<file path="src/rtl/digit_blink_sequencer_pkg.sv">
// Shared types and constants for the digit blink sequencer.
package digit_blink_sequencer_pkg;

  typedef enum logic [2:0] {
    S_IDLE = 3'd0,
    S_ARM  = 3'd1,
    S_SYNC = 3'd2,
    S_ON   = 3'd3,
    S_OFF  = 3'd4,
    S_GAP  = 3'd5,
    S_DONE = 3'd6
  } state_t;

  localparam int DIGIT_W_DEF     = 4;
  localparam int ZERO_BLINKS_DEF = 10;
  localparam int MAX_DIGIT       = 9;
  localparam int BLINK_W         = 4;

endpackage

</file>
<file path="src/rtl/digit_blink_sequencer_if.sv">
// Digit handshake, divider control and LED side of the blink sequencer.
interface digit_blink_sequencer_if
  import digit_blink_sequencer_pkg::*;
#(
  parameter int DIGIT_W = DIGIT_W_DEF
);
  logic               digit_valid;
  logic               digit_ready;
  logic [DIGIT_W-1:0] digit;
  logic               tick_in;
  logic               div_enable;
  logic               div_reset;
  logic               led;
  logic               busy;
  logic               done;
  logic               err;

  modport master (
    output digit_valid, digit, tick_in,
    input  digit_ready, div_enable, div_reset, led, busy, done, err
  );

  modport slave (
    input  digit_valid, digit, tick_in,
    output digit_ready, div_enable, div_reset, led, busy, done, err
  );
endinterface

</file>
<file path="src/rtl/digit_blink_sequencer_tick_edge_detect.sv">
// Turns every edge of the divider toggle into a one-cycle tick, with a
// short mask window that hides the divider's reset-forced high level.
module digit_blink_sequencer_tick_edge_detect (
  input  logic clock,
  input  logic reset,
  input  logic tick_in,
  input  logic arm_set,
  input  logic arm_clr,
  output logic tick
);
  logic tick_prev;
  logic arm_mask;

  always_ff @(posedge clock or negedge reset) begin
    if (!reset) begin
      tick_prev <= 1'b1;
      arm_mask  <= 1'b0;
    end else begin
      // Park at the divider's reset level so the forced 1 never reads as an edge.
      tick_prev <= arm_mask ? 1'b1 : tick_in;
      if (arm_set)      arm_mask <= 1'b1;
      else if (arm_clr) arm_mask <= 1'b0;
    end
  end

  assign tick = (tick_in ^ tick_prev) & ~arm_mask;
endmodule

</file>
<file path="src/rtl/digit_blink_sequencer.sv">
// Plays an accepted digit as a burst of LED blinks paced by the divider
// toggle, then a fixed dark gap and a done (and err for digits above 9).
module digit_blink_sequencer
  import digit_blink_sequencer_pkg::*;
#(
  parameter int DIGIT_W     = DIGIT_W_DEF,
  parameter int GAP_TICKS   = 4,
  parameter int ZERO_BLINKS = ZERO_BLINKS_DEF
) (
  input logic clock,
  input logic reset,
  digit_blink_sequencer_if.slave bus
);
  localparam int GAP_W = $clog2(GAP_TICKS + 1);

  state_t             state, state_n;
  logic [BLINK_W-1:0] blinks_left, blinks_n;
  logic [GAP_W-1:0]   gap_cnt, gap_n;
  logic               err_pending, errp_n;
  logic               led_q, led_n;
  logic               en_q, en_n;
  logic               drst_q, drst_n;
  logic               done_q, done_n;
  logic               err_q, err_n;
  logic               busy_q;
  logic               arm_set, arm_clr, tick;

  digit_blink_sequencer_tick_edge_detect u_tick (
    .clock   (clock),
    .reset   (reset),
    .tick_in (bus.tick_in),
    .arm_set (arm_set),
    .arm_clr (arm_clr),
    .tick    (tick)
  );

  always_ff @(posedge clock or negedge reset) begin
    if (!reset) begin
      state       <= S_IDLE;
      blinks_left <= '0;
      gap_cnt     <= '0;
      err_pending <= 1'b0;
      led_q       <= 1'b0;
      en_q        <= 1'b0;
      drst_q      <= 1'b0;
      done_q      <= 1'b0;
      err_q       <= 1'b0;
      busy_q      <= 1'b0;
    end else begin
      state       <= state_n;
      blinks_left <= blinks_n;
      gap_cnt     <= gap_n;
      err_pending <= errp_n;
      led_q       <= led_n;
      en_q        <= en_n;
      drst_q      <= drst_n;
      done_q      <= done_n;
      err_q       <= err_n;
      busy_q      <= (state_n != S_IDLE);
    end
  end

  always_comb begin
    state_n  = state;
    blinks_n = blinks_left;
    gap_n    = gap_cnt;
    errp_n   = err_pending;
    led_n    = led_q;
    en_n     = en_q;
    drst_n   = 1'b0;
    done_n   = 1'b0;
    err_n    = 1'b0;
    arm_set  = 1'b0;
    arm_clr  = 1'b0;
    case (state)
      S_IDLE: if (bus.digit_valid) begin
        blinks_n = (bus.digit == '0) ? BLINK_W'(ZERO_BLINKS) : BLINK_W'(bus.digit);
        if (int'(bus.digit) > MAX_DIGIT) begin
          errp_n  = 1'b1;
          state_n = S_DONE;
        end else begin
          state_n = S_ARM;
        end
      end
      S_ARM: begin
        drst_n  = 1'b1;
        en_n    = 1'b0;
        arm_set = 1'b1;
        state_n = S_SYNC;
      end
      S_SYNC: begin
        en_n    = 1'b1;
        arm_clr = 1'b1;
        if (tick) begin
          led_n   = 1'b1;
          state_n = S_ON;
        end
      end
      S_ON: if (tick) begin
        led_n = 1'b0;
        if (blinks_left == BLINK_W'(1)) begin
          gap_n   = GAP_W'(GAP_TICKS);
          state_n = S_GAP;
        end else begin
          blinks_n = blinks_left - 1'b1;
          state_n  = S_OFF;
        end
      end
      S_OFF: if (tick) begin
        led_n   = 1'b1;
        state_n = S_ON;
      end
      S_GAP: begin
        led_n = 1'b0;
        if (tick) begin
          gap_n = gap_cnt - 1'b1;
          if (gap_cnt == GAP_W'(1)) state_n = S_DONE;
        end
      end
      S_DONE: begin
        done_n  = 1'b1;
        err_n   = err_pending;
        en_n    = 1'b0;
        errp_n  = 1'b0;
        state_n = S_IDLE;
      end
      default: state_n = S_IDLE;
    endcase
  end

  assign bus.digit_ready = (state == S_IDLE);
  assign bus.div_enable  = en_q;
  assign bus.div_reset   = drst_q;
  assign bus.led         = led_q;
  assign bus.busy        = busy_q;
  assign bus.done        = done_q;
  assign bus.err         = err_q;
endmodule

</file>
<file path="src/flat_wrapper.sv">
// flat-port wrapper written by rule: the top's interface ports become plain ports
module digit_blink_sequencer_flat import digit_blink_sequencer_pkg::*;
#(
  parameter int DIGIT_W     = DIGIT_W_DEF,
  parameter int GAP_TICKS   = 4,
  parameter int ZERO_BLINKS = ZERO_BLINKS_DEF
)
  (clock, reset, bus_digit_valid, bus_digit, bus_tick_in, bus_digit_ready, bus_div_enable, bus_div_reset, bus_led, bus_busy, bus_done, bus_err);
  digit_blink_sequencer_if #(.DIGIT_W(DIGIT_W)) bus_i ();
  input logic clock;
  input logic reset;
  input wire logic [$bits(bus_i.digit_valid)-1:0] bus_digit_valid;
  input wire logic [$bits(bus_i.digit)-1:0] bus_digit;
  input wire logic [$bits(bus_i.tick_in)-1:0] bus_tick_in;
  output wire logic [$bits(bus_i.digit_ready)-1:0] bus_digit_ready;
  output wire logic [$bits(bus_i.div_enable)-1:0] bus_div_enable;
  output wire logic [$bits(bus_i.div_reset)-1:0] bus_div_reset;
  output wire logic [$bits(bus_i.led)-1:0] bus_led;
  output wire logic [$bits(bus_i.busy)-1:0] bus_busy;
  output wire logic [$bits(bus_i.done)-1:0] bus_done;
  output wire logic [$bits(bus_i.err)-1:0] bus_err;
  assign bus_i.digit_valid = bus_digit_valid;
  assign bus_i.digit = bus_digit;
  assign bus_i.tick_in = bus_tick_in;
  assign bus_digit_ready = bus_i.digit_ready;
  assign bus_div_enable = bus_i.div_enable;
  assign bus_div_reset = bus_i.div_reset;
  assign bus_led = bus_i.led;
  assign bus_busy = bus_i.busy;
  assign bus_done = bus_i.done;
  assign bus_err = bus_i.err;
  digit_blink_sequencer #(.DIGIT_W(DIGIT_W), .GAP_TICKS(GAP_TICKS), .ZERO_BLINKS(ZERO_BLINKS)) u_core (.clock(clock), .reset(reset), .bus(bus_i));
endmodule
</file>
<file path="config.mk">
export PLATFORM = asap7
export DESIGN_NAME = digit_blink_sequencer_flat
export DESIGN_NICKNAME = d
export VERILOG_FILES = /design/src/rtl/digit_blink_sequencer_pkg.sv /design/src/rtl/digit_blink_sequencer_if.sv /design/src/rtl/digit_blink_sequencer_tick_edge_detect.sv /design/src/rtl/digit_blink_sequencer.sv /design/src/flat_wrapper.sv
export SDC_FILE = /design/constraint.sdc
export NUM_CORES = 1
export LEC_CHECK = 0
export BUFFER_PORTS_ARGS = -buffer_cell BUFx3_ASAP7_75t_R
export CAP_MARGIN = 15
export CORE_AREA = 1 1 6.9 6.5
export CORNER = TC
export CTS_BUF_LIST = BUFx8_ASAP7_75t_R BUFx16f_ASAP7_75t_R
export CTS_CLUSTER_DIAMETER = 10
export DETAILED_ROUTE_END_ITERATION = 10
export DIE_AREA = 0 0 7.9 7.5
export GPL_ROUTABILITY_DRIVEN = 0
export PLACE_DENSITY_LB_ADDON = 0.15
export SYNTH_ARGS = -nofsm -noshare
export SYNTH_HDL_FRONTEND = slang
export SYNTH_SLANG_ARGS = --single-unit
</file>
<file path="constraint.sdc">
# times in ps, capacitances in fF
create_clock -name clock -period 280 [get_ports clock]
set_input_delay 56 -clock clock [delete_from_list [all_inputs] [get_ports clock]]
set_output_delay 56 -clock clock [all_outputs]
set_load 5 [all_outputs]
</file>
# Word-level counts from Yosys, hierarchy flattened
# Index checks and enable logic that the tools add are counted.
# op_classes
n_reduce_logical	15
mux	31
bitwise	3
n_eq_ne	15
div_mod_pow	0
add_sub_neg	2
n_shift	0
magnitude_cmp	1
mul	0
# ops
op	count
$mux W3	9
$mux W4	4
$pmux W3 S5	1
$mux W1	12
$ne A2 B1 Y1 const B	5
$reduce_bool A2 Y1	5
$eq A3 B3 Y1 const B	3
$pmux W4 S2	1
$reduce_and A4 Y1	2
$eq A3 B1 Y1 const B	2
$eq A3 B2 Y1 const B	2
$pmux W3 S2	1
$reduce_and A3 Y1	2
$reduce_bool A3 Y1	2
$eq A4 B1 Y1 const B	1
$gt A4 B4 Y1 const B	1
$logic_not A4 Y1	1
$ne A2 B2 Y1 const B	2
$pmux W1 S2	2
$reduce_or A2 Y1	2
$sub A4 B1 Y4 const B	1
$logic_not A3 Y1	1
$pmux W1 S3	1
$sub A3 B1 Y3 const B	1
3 further kinds	3
# word_totals
mem_count	0
latchBits	0
ff_bits	19
mem_bits_rw	0
elab_cells	79
rom_bits	0
in_bits	8

# Depth between registers and ports, before layout
# Gate-level depths: netlist of the first run.
# depth
depth_word	5
depth_mapped	7

# Cells and area by module
# From an unflattened synthesis of the first run, not the netlist that was laid out.
# unflattened
cells_unflattened	123
hier_area_um2	16.490
# by_module_without_submodules
mod	area_each_um2	seq_area_each_um2	instances	cells_each
digit_blink_sequencer	15.076	6.444	1	114
digit_blink_sequencer_tick_edge_detect	1.414	0.758	1	9

# Worst setup path after synthesis of the first run
# OpenSTA, ideal clock, no wires.
# synth_path
path_type	flip-flop to flip-flop
from	register u_core.state[1]
to	register u_core.blinks_left[0]
setup_slack_ps	27.1
setup_time_ps	28.5
path_stages_with_launch	7
arrival_ps	224.5
n_path_buf	1
synth_period_minus_slack_ps	252.9
cell_sequence	DFFASRHQNx1 BUFx6f INVx1 AND3x2 AO31x2 OAI21x1 AOI22x1
# synth_via
elab_chain_cells	3
# synth_rtl
item	line_no	rtl
from (decl)	digit_blink_sequencer.sv:16	state_t state, state_n;
from (signal assigned)	digit_blink_sequencer.sv:50	state <= state_n;
$eq A3 B2 Y1 / $logic_not A3 Y1 (equally long branches)	digit_blink_sequencer.sv:75	case (state)
$ne A2 B1 Y1 (no source line), or another cell as far along	-	
$reduce_and A4 Y1 (no source line)	-	
to (signal assigned)	digit_blink_sequencer.sv:51	blinks_left <= blinks_n;
to (decl)	digit_blink_sequencer.sv:17	logic [BLINK_W-1:0] blinks_left, blinks_n;
# Several ways; a longest one is shown, not always the timed one.
# A chain may end at the register's enable or synchronous reset.

# Final worst setup path of the first run
# layout_path
from	register u_core.state[1]
to	register u_core.busy_q, in the netlist u_core.bus.busy
# layout_via
elab_chain_cells	4
# layout_rtl
item	line_no	rtl
$eq A3 B2 Y1 / $eq A3 B3 Y1 (equally long branches)	digit_blink_sequencer.sv:75	
$reduce_or A2 Y1 (no source line)	-	
$pmux W3 S5 *	digit_blink_sequencer.sv:75	
via u_core.state_n[0]	digit_blink_sequencer.sv:16	
$reduce_bool A3 Y1 *	digit_blink_sequencer.sv:59	busy_q <= (state_n != S_IDLE);
to (signal assigned)	digit_blink_sequencer.sv:59	
to (decl)	digit_blink_sequencer.sv:25	logic busy_q;
# The timed path passes the listed nets; every way through them passes the cells marked *.

==> results of run 1 <==
-- cell usage in the layout, fill, tap and decap left out, types with 2 or more instances in the layout --
cell type    Yosys  final
AND2x2           5      5
AND3x1           6      6
AND3x2           2      2
AND4x1           2      2
AO21x1          11     11
AO22x1           3      3
AOI21x1          3      3
AOI22x1          3      3
BUFx3            0     20
BUFx8            2      3
DFFASRHQNx1     19     19
INVx1           21     21
NAND2x1          7      7
NOR2x1           4      4
OA211x2          2      2
OA21x2           4      4
OAI21x1          5      5
OR3x1            7      7
TIEHIx1          1     19
-- worst paths after layout --
kind,startpoint,endpoint,slack [ps],cells past startpoint
min in group clock,bus_tick_in,u_core.u_tick.tick_prev$_DFF_PN1_,29,3
max in group asynchronous,reset,u_core.u_tick.tick_prev$_DFF_PN1_,232,1
min,reset,u_core.state[1]$_DFF_PN0_,13,1
max reg2reg,u_core.state[1]$_DFF_PN0_,u_core.bus.busy$_DFF_PN0_,25,6
max,u_core.state[1]$_DFF_PN0_,u_core.bus.busy$_DFF_PN0_,25,6
min reg2reg,u_core.err_pending$_DFFE_PN0P_,u_core.bus.err$_DFF_PN0_,59,1
-- power by group through the flow --
| stage | combinational [mW] | sequential (mW) | clock, mW |
|---|---|---|---|
| 6_report | 0.256 | 0.157 | 0.0636 |
| 5_1_grt | 0.267 | 0.160 | 0.0673 |
| 4_1_cts | 0.257 | 0.157 | 0.0645 |
| 3_5_place_dp | 0.255 | 0.158 | 0 |
| 3_3_place_gp | 0.253 | 0.158 | 0 |
| 2_1_floorplan | 0.234 | 0.147 | 0 |
-- layout make-up --
type	instances	share of cell area, %
tie cells	19	4.00
flip-flops and latches	19	34.7
clock inverters	1	0.281
clock buffers	3	2.53
repair buffers	21	9.13
multi-input cells	76	39.0
well taps	40	5.62
inverters	22	4.78
-- kinds of logic after synthesis --
| kind of cell | synth area share, % |
|---|---|
| AND/OR/NAND/NOR | 20.3 |
| AO/OA/AOI/OAI | 25.4 |
| buffers and inverters | 11.5 |
| flip-flops | 41.5 |
| XOR/XNOR | 1.01 |
| other | 0.252 |
-- layer usage --
layer,global-route usage [%],wire length [um],up-vias
M4,1.68,26,14
M2,13.7,99,691
M5,2.64,11,0
M1,-,-,475
M3,13.9,152,72
M7,0,0,-
M6,0,0,0
-- metrics by stage --
| stage | std cells | util, % | hold WS (ps) | setup slack [ps] |
|---|---|---|---|---|
| CTS | 201 | 65.9 | 12.7 | 24.5 |
| detailed placement | 197 | 64.1 | 59.6 | 25.3 |
| global route | 201 | 65.9 | 12.2 | 18.5 |
| finish | 201 | 65.9 | 12.7 | 25.1 |
| global placement | 197 | 64.1 | 59.2 | 25.3 |
| floorplan | 144 | - | 29.3 | 27.1 |
==> metrics.txt, run 1 <==
Reg clk slew, reported paths=15 ps; sequential-to-total area share from yosys stat=41.5%; register share of total power=32.9%; WL final=289 um; via count=1252; Mapped Avg Cell Area=0.138 um^2; Die X=7.90 um; Distinct cells, synth=33; Post-DRT Antenna Nets=0; Clock Tree Buf Depth=2; status=finished, final reports clean; Final setup viols=0; WL/cell=1.44 um; most frequent cells after synthesis=21 x INVx1, 19 x DFFASRHQNx1, 11 x AO21x1; mapped cell area=17.3 um^2; Bufs and invs on worst path=2; fmax=3.92 GHz; max-slew headroom at the worst pin=80.0%; register area=7.20 um^2; max FFs per register=4; area occupied by multi-input gates=8.09 um^2; Crit-path slowest cell=DFFASRHQNx1; Rows=20; hpwl dp=227 um; clock network power share=13.3%; Slew Viols, Final=0; Post-Synthesis Cells=126; Setup TNS Final=0 ps; Tot GR Track Use=6.55%; io pins=15; Hold Vio Cnt, Final=0; Area contributors post-synth=DFFASRHQNx1 42%, AO21x1 5.6%, INVx1 5.3%; combinational fraction of design power=53.8%; Pwr Total=0.477 mW; CTS tree=done; total CTS buffers=3; core area=31.5 um^2; setup bufs post-CTS=0; Top reg by flops=u_core.blinks_left; Crit path max-delay family=simple AND/OR/NAND/NOR gates; sw frac=41.3%; die area=59.3 um^2; count leader, synth=INVx1; VDD IR max=11.7 mV; Initial Util=55.0%; drt drc=0; Skew-Pair Late Insertion Delay=45 ps; Root Buffer=BUFx8; Slew @ Worst Pin=64.1 ps; fin crit share=91.0%; Yosys warning total=1; biggest regs=u_core.blinks_left x4, u_core.gap_cnt x3, u_core.state x3; LEAKAGE=14.3 nW; Max H-tree Level=1; gr ovfl total=0; first-pass GRT wire length=513 um; Post-CTS Hold Fix Bufs=0; CP startpoint kind=flop; prevailing post-synth register cell=DFFASRHQNx1; crit path time final=255 ps; Worst Path Required=319 ps; pin count of the biggest net entering global routing=20; Crit path largest cell delay=80 ps; Crit path arrival time=294 ps; via/cell ratio=6.23; Setup CP Type=reg -> reg; vias in the first global route=1195; dominant cell type by area after synthesis=DFFASRHQNx1; I/O Buffers=14; Worst Clk Skew=1.53 ps; P_sw=0.197 mW; RSZ-0062 raised after global routing=no; 1st-iter DRT viols=16; Internal=0.280 mW; Worst Hold Class=in -> async; Area Growth Syn to Fin=19.8%; asr flop ratio synth=100%; Antenna diodes=0; Placed Area=20.2 um^2; die height=7.50 um; worst-path fanout max=7; 1st-pass router iterations=2; Seq cells post-synth=19; critical path endpoint category=flop; Fill cells=176; nets@finish=170; Sink Count=19; Post-CTS Resized=0; final instance area=20.8 um^2; share of the synthesized area in the top cell type=41.5%; worst-path cell chain=INVx1 -> BUFx3 -> OR3x1 -> NOR2x1 -> OR4x2 -> OR3x2; Power Dens Cells=23000 nW/um^2; fraction of layout cells with a size suffix above 1=28.6%; Max-Cap Viols=0
Power figures use the tool's default switching activity.
==> inputs of run 2 (changes only) <==
- CORE_AREA: 1 1 6.9 6.5 -> 1.2 1.2 7.1 6.7
- DIE_AREA: 0 0 7.9 7.5 -> 0 0 8.3 7.9
==> metrics.txt, run 2 (synthesis gave the netlist of run 1 again) <==
M4 WL=27 um; Final setup viols=0; Crit-path slowest cell=DFFASRHQNx1; Placed Area=20.2 um^2; Area Growth Syn to Fin=20.0%; Skew-Pair Late Insertion Delay=45 ps; worst r2r src=u_core.state[2]$_DFF_PN0_; die area=65.6 um^2; Power Dens Cells=23000 nW/um^2; Max H-tree Level=1; first-pass GRT wire length=498 um; Root Buffer=BUFx8; Worst Path Required=224 ps; Post-Place Cells=197; Initial Util=57.9%; core area=29.9 um^2; Critical Path Start=u_core.state[2]$_DFF_PN0_; post-route insts no fill=201; Tot GR Track Use=5.93%; Setup TNS Final=0 ps; reg-to-reg slack, setup=35 ps; Die X=8.30 um; Setup CP Type=reg -> out; I/O Buffers=14; Clock Tree Buf Depth=2; R2R cell count=5; drt drc=0; Reg clk slew, reported paths=15 ps; status=finished, final reports clean; 1st-pass router iterations=2; pin count of the biggest net entering global routing=20; DRT M2 WL=103 um; max-slew headroom at the worst pin=81.6%; Post-DRT Antenna Nets=0; VDD IR max=12.6 mV; Rows=19; most common cell after layout, fill and taps aside=BUFx3; RSZ-0062 raised after global routing=no; WL final=289 um; biggest regs=u_core.blinks_left x4, u_core.gap_cnt x3, u_core.state x3; Crit path largest cell delay=78 ps; Top reg by flops=u_core.blinks_left; Antenna diodes=0; critical path endpoint category=primary output; via/cell ratio=6.18; final instance area=20.8 um^2; worst-path fanout max=5; setup bufs post-CTS=0; fin crit share=89.4%; die height=7.90 um; max FFs per register=4; most frequent cells in the layout=23 x BUFx3, 22 x INVx1, 19 x DFFASRHQNx1, 19 x TIEHIx1, 11 x AO21x1; CTS tree=done; CP startpoint kind=flop; vias in the first global route=1185; via count=1242; worst-path cell chain=AND3x2 -> BUFx3; LEAKAGE=14.4 nW; io pins=15; Sink Count=19; Max-Cap Viols=0; Slew @ Worst Pin=58.9 ps; gr ovfl total=0; Hold WS=12.1 ps; 1st-iter DRT viols=12; crit path time final=250 ps; nets@finish=172; hpwl dp=221 um; Worst Clk Skew=1.57 ps; total CTS buffers=3; M3 WL=145 um; fmax=3.99 GHz; fraction of layout cells with a size suffix above 1=28.8%; Worst Hold Class=in -> async; Reg-to-Reg End=u_core.blinks_left[1]$_DFFE_PN0P_; Crit path arrival time=194 ps; Hold Vio Cnt, Final=0; Post-CTS Resized=0; Post-CTS Hold Fix Bufs=0; WL/cell=1.44 um; Slew Viols, Final=0
[run 2: metrics by stage]
stage	setup slack, ps	power [mW]	utilization (%)
finish	29.6	0.478	69.5
global route	25.5	0.497	69.5
CTS	30.0	0.479	69.5
global placement	30.1	0.412	67.6
detailed placement	28.8	0.415	67.6
floorplan	27.1	0.381	-
[run 2: where the power goes]
group / leakage [nW] / total [mW] / internal, mW / switching (mW)
clock: 0.742 / 0.0629 / 0.0371 / 0.0258
combinational: 10.4 / 0.262 / 0.122 / 0.139
sequential: 3.27 / 0.154 / 0.122 / 0.0312
[run 2: worst max-delay path, delay by kind of cell (launching register included)]
family,cells,cell delay (ps)
flops,1,78
simple gates,1,44
buf+inv,1,27
[run 2: cell type report]
class / count / area, um^2
Sequential cell: 19 / 7.20
Tap cell: 38 / 1.11
Clock inverter: 1 / 0.0437
Timing Repair Buffer: 23 / 2.01
Tie cell: 19 / 0.831
Clock buffer: 3 / 0.525
Fill cell: 163 / 9.11
Multi-Input combinational cell: 76 / 8.09
Inverter: 22 / 0.991
[run 2: worst max path at each step]
stage	end
finish	bus_digit_ready
global route	bus_digit_ready
CTS	bus_digit_ready
detailed placement	u_core.bus.busy$_DFF_PN0_
global placement	u_core.bus.busy$_DFF_PN0_
floorplan	u_core.blinks_left[0]$_DFFE_PN0P_
[run 2: per-layer routing]
| metal | vias to the layer above | track usage (%) | share of wire, % |
|---|---|---|---|
| M7 | - | 0 | 0 |
| M6 | 0 | 0 | 0 |
| M5 | 0 | 2.72 | 4.5 |
| M4 | 13 | 1.52 | 9.3 |
| M3 | 76 | 12.0 | 50 |
| M2 | 674 | 12.8 | 36 |
| M1 | 479 | - | - |
==> inputs of run 3 (changes only) <==
- ABC_AREA: unset -> 1
- CORE_AREA: 1.2 1.2 7.1 6.7 -> 1.2 1.2 7 7.2
- DIE_AREA: 0 0 8.3 7.9 -> 0 0 8.2 8.4
==> metrics.txt, run 3 <==
status=finished, final reports clean; most frequent cells after synthesis=22 x INVx1, 21 x NAND2x1, 19 x DFFASRHQNx1; sequential-to-total area share from yosys stat=38.2%; core area=32.5 um^2; Reg clk slew, reported paths=15 ps; nets@finish=189; 1st-pass router iterations=2; DRT M2 WL=107 um; share of the synthesized area in the top cell type=38.2%; total CTS buffers=3; Skew-Pair Late Insertion Delay=45 ps; worst r2r src=u_core.state[2]$_DFF_PN0_; Power Dens Cells=24400 nW/um^2; Reg-to-Reg End=u_core.blinks_left[0]$_DFFE_PN0P_; pin count of the biggest net entering global routing=20; Post-DRT Antenna Nets=0; max-slew headroom at the worst pin=77.1%; Hold WS=13.1 ps; Yosys warning total=1; die height=8.40 um; Top reg by flops=u_core.blinks_left; fin crit share=96.4%; most frequent cells in the layout=22 x INVx1, 20 x NAND2x1, 20 x BUFx3; via/cell ratio=5.43; hpwl dp=238 um; fmax=3.71 GHz; gr ovfl total=0; Worst Path Required=224 ps; biggest regs=u_core.blinks_left x4, u_core.gap_cnt x3, u_core.state x3; Distinct cells, synth=29; Root Buffer=BUFx8; Crit path arrival time=214 ps; post-route insts no fill=222; Worst Hold Class=in -> async; die area=68.9 um^2; first-pass GRT wire length=497 um; Max-Cap Viols=0; Hold Vio Cnt, Final=0; Mapped Avg Cell Area=0.135 um^2; Area Growth Syn to Fin=22.0%; Initial Util=58.0%; WL final=295 um; Setup TNS Final=0 ps; R2R cell count=7; M4 WL=15 um; count leader, synth=INVx1; Slew Viols, Final=0; Post-Synthesis Cells=140; max FFs per register=4; VDD IR max=14.1 mV; Fill cells=183; via count=1205; M3 WL=154 um; Rows=21; Slew @ Worst Pin=73.2 ps; asr flop ratio synth=100%; drt drc=0; fraction of layout cells with a size suffix above 1=31.1%; RSZ-0062 raised after global routing=no; reg-to-reg slack, setup=25 ps; Worst Clk Skew=1.57 ps; Max H-tree Level=1; Final setup viols=0; mapped cell area=18.8 um^2; Tot GR Track Use=5.74%; WL/cell=1.33 um; Setup CP Type=reg -> out; crit path time final=270 ps; Antenna diodes=0; vias in the first global route=1172; Seq cells post-synth=19; worst-path fanout max=7; dominant cell type by area after synthesis=DFFASRHQNx1; most common cell after layout, fill and taps aside=INVx1; LEAKAGE=15.7 nW; critical path endpoint category=primary output; CP startpoint kind=flop; worst setup path endpoint=bus_digit_ready; Sink Count=19; io pins=15; prevailing post-synth register cell=DFFASRHQNx1; Area contributors post-synth=DFFASRHQNx1 38%, NAND2x1 9.8%, OAI21x1 7.4%; 1st-iter DRT viols=6; Die X=8.20 um; Clock Tree Buf Depth=2; I/O Buffers=14; Post-CTS Hold Fix Bufs=0; Critical Path Start=u_core.state[1]$_DFF_PN0_; CTS tree=done; Post-Place Cells=214
[run 3: changes by cell type after synthesis, sizes merged, moves of 4 or more]
cell   change
NAND2     +19
NOR3       +4
BUF        -4
OAI21      +7
AOI21      +5
AND3       -4
OR3        -7
AO21       -6
NOR2       +6
INV        +6
[run 3: critical path, stage by stage (launching register included)]
cell and delay (ps):
DFFASRHQNx1 60, BUFx6f 28, NAND2x2 19, OR2x2 27, INVx1 10, BUFx3 23
[run 3: cell type report]
class / count / area, um^2 / share of cell area [%]
tap: 42 / 1.22 / 5.33
timing repair buffer: 22 / 2.04 / 8.88
inverter: 28 / 1.44 / 6.28
multi-input combinational: 88 / 9.65 / 42.0
tie: 19 / 0.831 / 3.62
sequential: 19 / 7.20 / 31.3
clock inverter: 1 / 0.0583 / 0.254
clock buffer: 3 / 0.525 / 2.28
[run 3: worst min-delay path by stage]
stage | from | endpoint | slack [ps] | cells after the start
3_3_place_gp | u_core.err_pending$_DFFE_PN0P_ | u_core.err_pending$_DFFE_PN0P_ | 56 | 1
4_1_cts | reset | u_core.bus.div_enable$_DFFE_PN0P_ | 14 | 1
3_5_place_dp | u_core.err_pending$_DFFE_PN0P_ | u_core.err_pending$_DFFE_PN0P_ | 57 | 1
5_1_grt | reset | u_core.blinks_left[2]$_DFFE_PN0P_ | 14 | 1
2_1_floorplan | reset | u_core.u_tick.tick_prev$_DFF_PN1_ | 29 | 0
6_report | reset | u_core.bus.done$_DFF_PN0_ | 13 | 1
[run 3: kinds of logic after synthesis]
kind of cell	synth area share [%]
xor+xnor	3.41
compound gates	18.7
flops	38.2
other cells	0.232
buf+inv	10.6
simple gates	28.8
[run 3: repair_timing]
action,in CTS,in global routing
gates resized for setup,1,2
endpoints found under the setup margin,1,1
setup buffers,4,0
cloned,0,0
[run 3: power breakdown]
part	switching [mW]	total, mW	internal (mW)
clock	0.0263	0.0637	0.0374
sequential	0.0291	0.158	0.129
combinational	0.199	0.340	0.141
[run 3: stage by stage]
stage | total power, mW | setup WS, ps | instance area (um^2) | util (%)
floorplan | 0.445 | 26.6 | 19.6 | -
global placement | 0.478 | 14.2 | 21.9 | 67.4
detailed placement | 0.482 | 11.2 | 21.9 | 67.4
CTS | 0.561 | 5.03 | 22.9 | 70.6
global route | 0.586 | 3.27 | 23.0 | 70.8
finish | 0.561 | 10.2 | 23.0 | 70.8
[run 3: layer usage]
metal | share of wire (%) | GRT usage [%] | up-vias
M7 | 0 | 0 | -
M2 | 36 | 10.8 | 656
M4 | 5.1 | 1.49 | 15
M3 | 52 | 12.5 | 43
M6 | 0 | 0 | 0
M5 | 6.1 | 3.35 | 0
M1 | - | - | 491
